$ cat src/rtl/cross_decode.sv
// Thermometer crossbar-control decoder/checker; 2-stage valid/ready, 2-cycle latency, stalls upstream when S2 is held.
// Define CROSS_DECODE_COLLISION_EN to build per-output collision detection (otherwise collision is tied to 0).
module cross_decode #(
  parameter int number_ports = 2,
  localparam int N  = number_ports,
  localparam int DW = $clog2(number_ports)
) (
  input  logic              clk,
  input  logic              rst,
  input  logic [N*N-1:0]    ctr_in,
  input  logic              ctr_valid,
  output logic              ctr_ready,
  output logic [DW*N-1:0]   destinations,
  output logic [N-1:0]      malformed,
  output logic [N-1:0]      collision,
  output logic              dest_valid,
  input  logic              dest_ready,
  output logic [7:0]        err_count
);

  localparam logic [DW:0] ONE = 1;

  logic             s1_valid;
  logic [N*N-1:0]   s1_ctr;
  logic             s2_load;
  logic             in_xfer;
  logic [DW*N-1:0]  dec_dest;
  logic [N-1:0]     dec_mal;

  assign s2_load   = s1_valid && (!dest_valid || dest_ready);
  assign ctr_ready = !s1_valid || s2_load;
  assign in_xfer   = ctr_valid && ctr_ready;

  always_ff @(posedge clk or posedge rst) begin
    if (rst) begin
      s1_valid <= 1'b0;
      s1_ctr   <= '0;
    end else if (in_xfer) begin
      s1_valid <= 1'b1;
      s1_ctr   <= ctr_in;
    end else if (s2_load) begin
      s1_valid <= 1'b0;
    end
  end

  // A legal row has exactly d zeros at the bottom, so the zero count is the destination.
  always_comb begin
    logic [N-1:0] row;
    logic [DW:0]  zeros;
    logic         bad;
    dec_dest = '0;
    dec_mal  = '0;
    row      = '0;
    zeros    = '0;
    bad      = 1'b0;
    for (int i = 0; i < N; i++) begin
      row   = s1_ctr[i*N +: N];
      zeros = '0;
      bad   = !row[N-1];
      for (int j = 0; j < N; j++) begin
        if (!row[j]) zeros = zeros + ONE;
      end
      for (int j = 0; j < N-1; j++) begin
        if (row[j] && !row[j+1]) bad = 1'b1;
      end
      dec_mal[i]            = bad;
      dec_dest[i*DW +: DW]  = bad ? '0 : zeros[DW-1:0];
    end
  end

  always_ff @(posedge clk or posedge rst) begin
    if (rst) begin
      dest_valid   <= 1'b0;
      destinations <= '0;
      malformed    <= '0;
      err_count    <= '0;
    end else if (s2_load) begin
      dest_valid   <= 1'b1;
      destinations <= dec_dest;
      malformed    <= dec_mal;
      if (|dec_mal && err_count != 8'hFF) err_count <= err_count + 8'd1;
    end else if (dest_ready) begin
      dest_valid   <= 1'b0;
    end
  end

`ifdef CROSS_DECODE_COLLISION_EN
  logic [N-1:0] dec_coll;

  // Second well-formed claim on an output marks it; malformed rows are excluded.
  always_comb begin
    logic [N-1:0]  seen;
    logic [DW-1:0] d;
    dec_coll = '0;
    seen     = '0;
    d        = '0;
    for (int i = 0; i < N; i++) begin
      if (!dec_mal[i]) begin
        d = dec_dest[i*DW +: DW];
        if (seen[d]) dec_coll[d] = 1'b1;
        seen[d] = 1'b1;
      end
    end
  end

  always_ff @(posedge clk or posedge rst) begin
    if (rst)          collision <= '0;
    else if (s2_load) collision <= dec_coll;
  end
`else
  assign collision = '0;
`endif

endmodule

$ cat config.mk
export PLATFORM = ihp-sg13g2
export DESIGN_NAME = cross_decode
export DESIGN_NICKNAME = d
export VERILOG_FILES = /design/src/rtl/cross_decode.sv
export SDC_FILE = /design/constraint.sdc
export NUM_CORES = 1
export LEC_CHECK = 0
export ABC_CLOCK_PERIOD_IN_PS = 1580
export BUFFER_PORTS_ARGS = -buffer_cell sg13g2_buf_4
export CAP_MARGIN = 20
export CELL_PAD_IN_SITES_DETAIL_PLACEMENT = 0
export CELL_PAD_IN_SITES_GLOBAL_PLACEMENT = 1
export CORE_AREA = 18 18 81 84
export DETAILED_ROUTE_END_ITERATION = 8
export DIE_AREA = 0 0 99 102
export PLACE_DENSITY_LB_ADDON = 0.12
export REMOVE_ABC_BUFFERS = 1
export SLEW_MARGIN = 10
export SYNTH_ARGS = -nofsm -noshare
export SYNTH_HDL_FRONTEND = slang
export SYNTH_SLANG_ARGS = --single-unit
$ cat constraint.sdc
create_clock -name clk -period 1.58 [get_ports clk]
set_input_delay 0.158 -clock clk [delete_from_list [all_inputs] [get_ports clk]]
set_output_delay 0.158 -clock clk [all_outputs]
set_load 0.05 [all_outputs]
==> flow_summary.toml, run 1 <==
[route]
post_drt_wl_per_cell_um = 22.9
drtIter0Drc = 23
final_antenna_net_count = 0
routed.top_layer = "Metal4"
vias = 579
viasPerCell = 5.51
routed_wirelength_um = 2410
metal2Wirelength_um = 1250
drc_errors = 0
wl_metal4_um = 13
wl_metal3_um = 1150
drtPass1Iterations = 3

[sta]
tightest_slew_ps = 208
final_hold_viol_count = 0
drv_slew = 0
maxSlewHeadroom_pct = 91.7
period_needed_ps = 1030
max_freq_mhz = 973
rsz0062_at_grt = "false"
fin_skew_ps = 3.59
setup_ws_ps = 553
drv_fanout = 0
fin_crit_sh_pct = 65.0
setup_tns_ps = 0
setup_viol_count_final = 0

[setup_path]
cp.required_ps = 1650
startpoint = "err_count[0]$_DFFE_PP0P_"
critPathSlowestCell = "dfrbpq_1"
cpPeakStageDelay_ps = 240
worstPathArrival_ps = 1100
reg2reg_from = "err_count[0]$_DFFE_PP0P_"
reg2regPathDepth = 4
rrSetupSlack_ps = 550
timing.rr.end = "err_count[5]$_DFFE_PP0P_"
worstPathMaxFanout = 6
crit_chain = "and2_1, and4_2, nor2b_1, mux2_1"
worst-setup-path-type = "flip-flop to flip-flop"
start_kind = "flip-flop"
end_kind = "flip-flop"

[floorplanning]
fp.coreArea_mm2 = 0.00401
start_util_pct = 36.6
tapCellCount = 0
die_x_um = 99
die_h_um = 102
rows = 17
dieArea_mm2 = 0.0101
ios = 24

[clock_network]
cts_buffers = 5
cts_sinks = 18
htree_levels = 2
cts_setup_buffers = 0
clkTransAtPathRegs_ps = 60
cts_resized = 0
cts-root-buf = "buf_2"
cts_tree = "done"
cts_hold_buffers = 0
insertion_delay_ps = 180
clockBufferDepth = 2

[hold_path]
min_to = "s1_valid$_DFFE_PP0P_"
hold_depth = 2
hold_path.class = "input port to flip-flop"
hp-start = "ctr_valid"

[place]
io_buffers = 21
dp_slack_ps = 565
gp_congestion = 0.508
dp.cells = 98
dpl.hpwl_um = 1900

[synth]
synthCells = 76
synth_top_cell_area_share_pct = 60.2
seq_area_frac_synth_pct = 60.2
yosysWarningCount = 1
synth_area_leader_cell = "dfrbpq_1"
syn_avg_cell_area_um2 = 19.3
synth_area_mm2 = 0.00147
synth_area_leaders = "dfrbpq_1 60%, mux2_1 8.7%, nand2_1 5.0%"
synthFlopType = "dfrbpq_1"
synth_cell_type_count = 22
yosys_register_bits = 18

[finish]
seq_area_um2 = 882
drive_gt1_share_pct = 26.7
instances_no_fill = 105
area_growth_pct = 25.1
multi_input_area_um2 = 541
diodes = 0
fillCellCount = 249
final_nets = 113

[global_routing]
track_usage_pct = 3.82
grt_pass1_vias = 657
grt_max_degree = 9
antenna_found_initial = 0
globalRoute.totalOverflow = 0
grt_first_pass_wirelength_um = 4020

[power_and_ir_drop]
leakagePower_nw = 145
vdd_drop_max_mv = 2.99
power_w = 0.00146
power-per-cell-area_mw_per_mm2 = 796

[outcome]
status = "finished clean"

[flow_run]
cap_violations = 0
-- worst max path at each step --
| stage | depth (start not counted) | to | slack [ps] |
|---|---|---|---|
| 2_1_floorplan | 3 | s1_ctr[1]$_DFFE_PP0P_ | 240 |
| 3_3_place_gp | 4 | err_count[5]$_DFFE_PP0P_ | 600 |
| 3_5_place_dp | 4 | err_count[5]$_DFFE_PP0P_ | 560 |
| 4_1_cts | 4 | err_count[5]$_DFFE_PP0P_ | 550 |
| 5_1_grt | 4 | err_count[5]$_DFFE_PP0P_ | 490 |
| 6_report | 4 | err_count[5]$_DFFE_PP0P_ | 550 |
-- cell usage after synthesis, drive strengths merged, types with 2 or more instances --
master	n
and4	2
nand3	2
nand2b	6
mux2	7
dfrbpq	18
o21ai	6
buf	2
a21oi	4
nand4	3
nor2	2
nand2	10
and2	3
inv	4
-- per-stage QoR --
stage	instance area, um^2	utilization [%]	hold WS, ps
6_report	1830	45.7	125
5_1_grt	1830	45.7	104
4_1_cts	1830	45.7	119
3_5_place_dp	1780	44.3	278
3_3_place_gp	1780	44.3	274
2_1_floorplan	1460	-	255
-- state kept, by name, indices dropped and copies added (netlist names) --
register and count:
malformed 2, s1_ctr 4, err_count 8, s1_valid 1, destinations 2, dest_valid 1
-- critical path: cells and delay by family (launching register included) --
family	cells	cell delay (ps)
and+or+nand+nor	3	500
DFF	1	240
muxes	1	170
-- cell families (layout without fill, tap and decap cells) --
family          count (synthesis)  after routing  synth area share, %
other cells                     1              2                0.495
simple gates                   32             32                 20.4
mux                             7              7                 8.66
flops                          18             18                 60.2
compound gates                 12             12                 7.79
buf+inv                         6             34                 2.48
-- report_power, final --
| part | switching (W) | internal, W |
|---|---|---|
| clock | 0.0000975 | 0.0000666 |
| combinational | 0.000263 | 0.000180 |
| sequential | 0.0000862 | 0.000767 |
-- per-layer routing --
metal	global-route usage [%]	vias up
Metal2	8.79	243
Metal5	0	-
Metal3	6.65	6
Metal4	0	0
Metal1	-	330
-- layout by cell type, fill, tap and decap left out, drive strengths merged, types with 2 or more instances in the layout --
master / instances
nand3: 2
and2: 3
inv: 6
a21oi: 4
nor2: 2
nand2b: 6
nand2: 10
buf: 28
and4: 2
o21ai: 6
nand4: 3
tielo: 2
mux2: 7
dfrbpq: 18
-- final cells by class --
class	count	area share [%]
Multi-Input combinational cell	51	29.5
Tie cell	2	0.791
Inverter	4	1.19
Timing Repair Buffer	23	17.4
Sequential cell	18	48.1
Clock buffer	5	2.47
Clock inverter	2	0.593
Note: power is estimated with default switching activity, not from simulation.
==> inputs of run 2 (changes only) <==
--- a/config.mk
+++ b/config.mk
@@ -5,14 +5,13 @@
 export SDC_FILE = /design/constraint.sdc
 export NUM_CORES = 1
 export LEC_CHECK = 0
-export ABC_CLOCK_PERIOD_IN_PS = 1580
+export ABC_CLOCK_PERIOD_IN_PS = 850
 export BUFFER_PORTS_ARGS = -buffer_cell sg13g2_buf_4
 export CAP_MARGIN = 20
 export CELL_PAD_IN_SITES_DETAIL_PLACEMENT = 0
 export CELL_PAD_IN_SITES_GLOBAL_PLACEMENT = 1
-export CORE_AREA = 18 18 81 84
+export CORE_UTILIZATION = 37
 export DETAILED_ROUTE_END_ITERATION = 8
-export DIE_AREA = 0 0 99 102
 export PLACE_DENSITY_LB_ADDON = 0.12
 export REMOVE_ABC_BUFFERS = 1
 export SLEW_MARGIN = 10
==> constraint.sdc (replaced) <==
create_clock -name clk -period 0.85 [get_ports clk]
set_input_delay 0.085 -clock clk [delete_from_list [all_inputs] [get_ports clk]]
set_output_delay 0.085 -clock clk [all_outputs]
set_load 0.05 [all_outputs]
==> run 2 against run 1 <==
Against the previous run: the flow now finishes with violations (setup timing); power up 98%; hold slack worse by 79 ps; combinational power up 140%; cell area up 13%; clock-buffer cell count unchanged; via count up 17%; critical path depth unchanged; clock power up 92%; critical path type unchanged; critical endpoint unchanged.
==> flow_summary.toml, run 2 (same netlist as run 1, synthesis figures left out) <==
[outcome]
status = "complete, but fails checks"
violations = "setup timing"

[sta]
drv_slew = 0
maxSlewHeadroom_pct = 93.0
rsz0062_at_grt = "true"
setup_viol_count_final = 5
period_needed_ps = 882
fin_worst_hold_slack_ps = 45.9
fin_skew_ps = 8.30
fin_crit_sh_pct = 104
tightest_slew_ps = 176
final_hold_viol_count = 0
drv_fanout = 0
setup_ws_ps = -32.0
max_freq_mhz = 1130

[setup_path]
worst-setup-path-type = "flip-flop to flip-flop"
worstPathMaxFanout = 3
cp.required_ps = 930
start_kind = "flip-flop"
worstPathArrival_ps = 960
startpoint = "s1_valid$_DFFE_PP0P_"
end_kind = "flip-flop"
reg2reg_from = "s1_valid$_DFFE_PP0P_"

[clock_network]
cts_buffers = 5
cts_sinks = 18
htree_levels = 2
cts-root-buf = "buf_2"
cts_hold_buffers = 0
clkTransAtPathRegs_ps = 60
clockBufferDepth = 2
insertion_delay_ps = 200
cts_tree = "done"

[route]
final_antenna_net_count = 0
wl_metal4_um = 33
post_drt_wl_per_cell_um = 21.9
drtPass1Iterations = 4
drtIter0Drc = 27
drc_errors = 0
wl_metal3_um = 1250
metal2Wirelength_um = 1520
routed_wirelength_um = 2800
vias = 679
viasPerCell = 5.30

[finish]
diodes = 0
largest_register_ff_count = 8
most-common-layout-cells = "21 x buf_4, 17 x dfrbpq_1, 16 x buf_1"
area_growth_pct = 42.0
drive_gt1_share_pct = 30.5
final_nets = 136
final_common_cell = "buf_4"
top_regs = "err_count x8, s1_ctr x4"
largest_register = "err_count"
instances_no_fill = 128
fillCellCount = 218
final_util_pct = 55.1

[global_routing]
track_usage_pct = 4.31
globalRoute.totalOverflow = 0
antenna_found_initial = 0
grt_pass1_vias = 677
grt_max_degree = 9
grt_first_pass_wirelength_um = 4220

[floorplanning]
die_h_um = 97.9
ios = 24
start_util_pct = 38.8
rows = 16
dieArea_mm2 = 0.00959
die_x_um = 97.9
fp.coreArea_mm2 = 0.00377
tapCellCount = 0

[place]
io_buffers = 21
gp_congestion = 0.471
dp.cells = 115
dpl.hpwl_um = 2060

[flow_run]
cap_violations = 0

[power_and_ir_drop]
power-per-cell-area_mw_per_mm2 = 1390
vdd_drop_max_mv = 9.94
leakagePower_nw = 119

[hold_path]
hp-start = "ctr_valid"
hold_path.class = "input port to flip-flop"
==> run 2: cell count changes in the layout (fill, tap and decap cells not counted) <==
cell      before  now
dfrbpq_1      18   17
buf_1          2   16
nor2b_1        1    0
dfrbpq_2       0    1
buf_8          0    4
nor2b_2        0    1
buf_2          5   10
==> run 2: per-layer routing <==
layer,track usage (%),vias to the layer above,share of wire (%)
Metal1,-,375,-
Metal3,7.11,13,45
Metal5,0,-,0
Metal2,10.5,291,54
Metal4,0,0,1.2
==> run 2: worst max-delay path, stage by stage, from the launching register on <==
cell      delay (ps)
dfrbpq_2         210
and2_1            90
and4_2           190
nor2b_2          120
mux2_1           160
==> run 2: stage by stage <==
stage	area, um^2	setup TNS, ps	setup WS (ps)	power [W]
after CTS	2020	-94.0	-31.8	0.00284
final	2080	-109	-32.0	0.00289
after global placement	1920	-43.7	-25.5	0.00250
after floorplan	1460	-3290	-490	0.00211
after global routing	2080	-593	-86.0	0.00302
after detailed placement	1920	-99.9	-39.5	0.00251
==> run 2: where the power goes <==
group          internal (W)  switching, W  total [W]
logic              0.000450      0.000600    0.00105
registers           0.00142     0.0000970    0.00152
clock network      0.000124      0.000191   0.000315
==> run 2: cell type report <==
type                            instances  area, um^2  share of cell area [%]
Multi-Input combinational cell         51         544                    26.2
Clock inverter                          2        10.9                   0.523
Sequential cell                        18         884                    42.5
Inverter                                4        21.8                    1.05
Timing Repair Buffer                   46         561                    26.9
Tie cell                                2        14.5                   0.697
Clock buffer                            5        45.4                    2.18
==> run 2: timing repair <==
| action | CTS | global route |
|---|---|---|
| endpoints found under the setup margin | 7 | 13 |
| gates resized for setup | 6 | 5 |
| hold endpoints to repair | 0 | 0 |
| setup buffers | 2 | 4 |
| pin swaps | 2 | 3 |
==> run 2: final timing paths <==
| kind | endpoint | slack [ps] | cells past startpoint |
|---|---|---|---|
| worst min register to register | destinations[0]$_DFFE_PP0P_ | 290 | 2 |
| worst min-delay path | s1_valid$_DFFE_PP0P_ | 50 | 2 |
| worst max register to register | err_count[5]$_DFFE_PP0P_ | -30 | 4 |
| worst max-delay path | err_count[5]$_DFFE_PP0P_ | -30 | 4 |
| max in group asynchronous | err_count[3]$_DFFE_PP0P_ | 490 | 3 |
| min in group asynchronous | malformed[0]$_DFFE_PP0P_ | 170 | 2 |
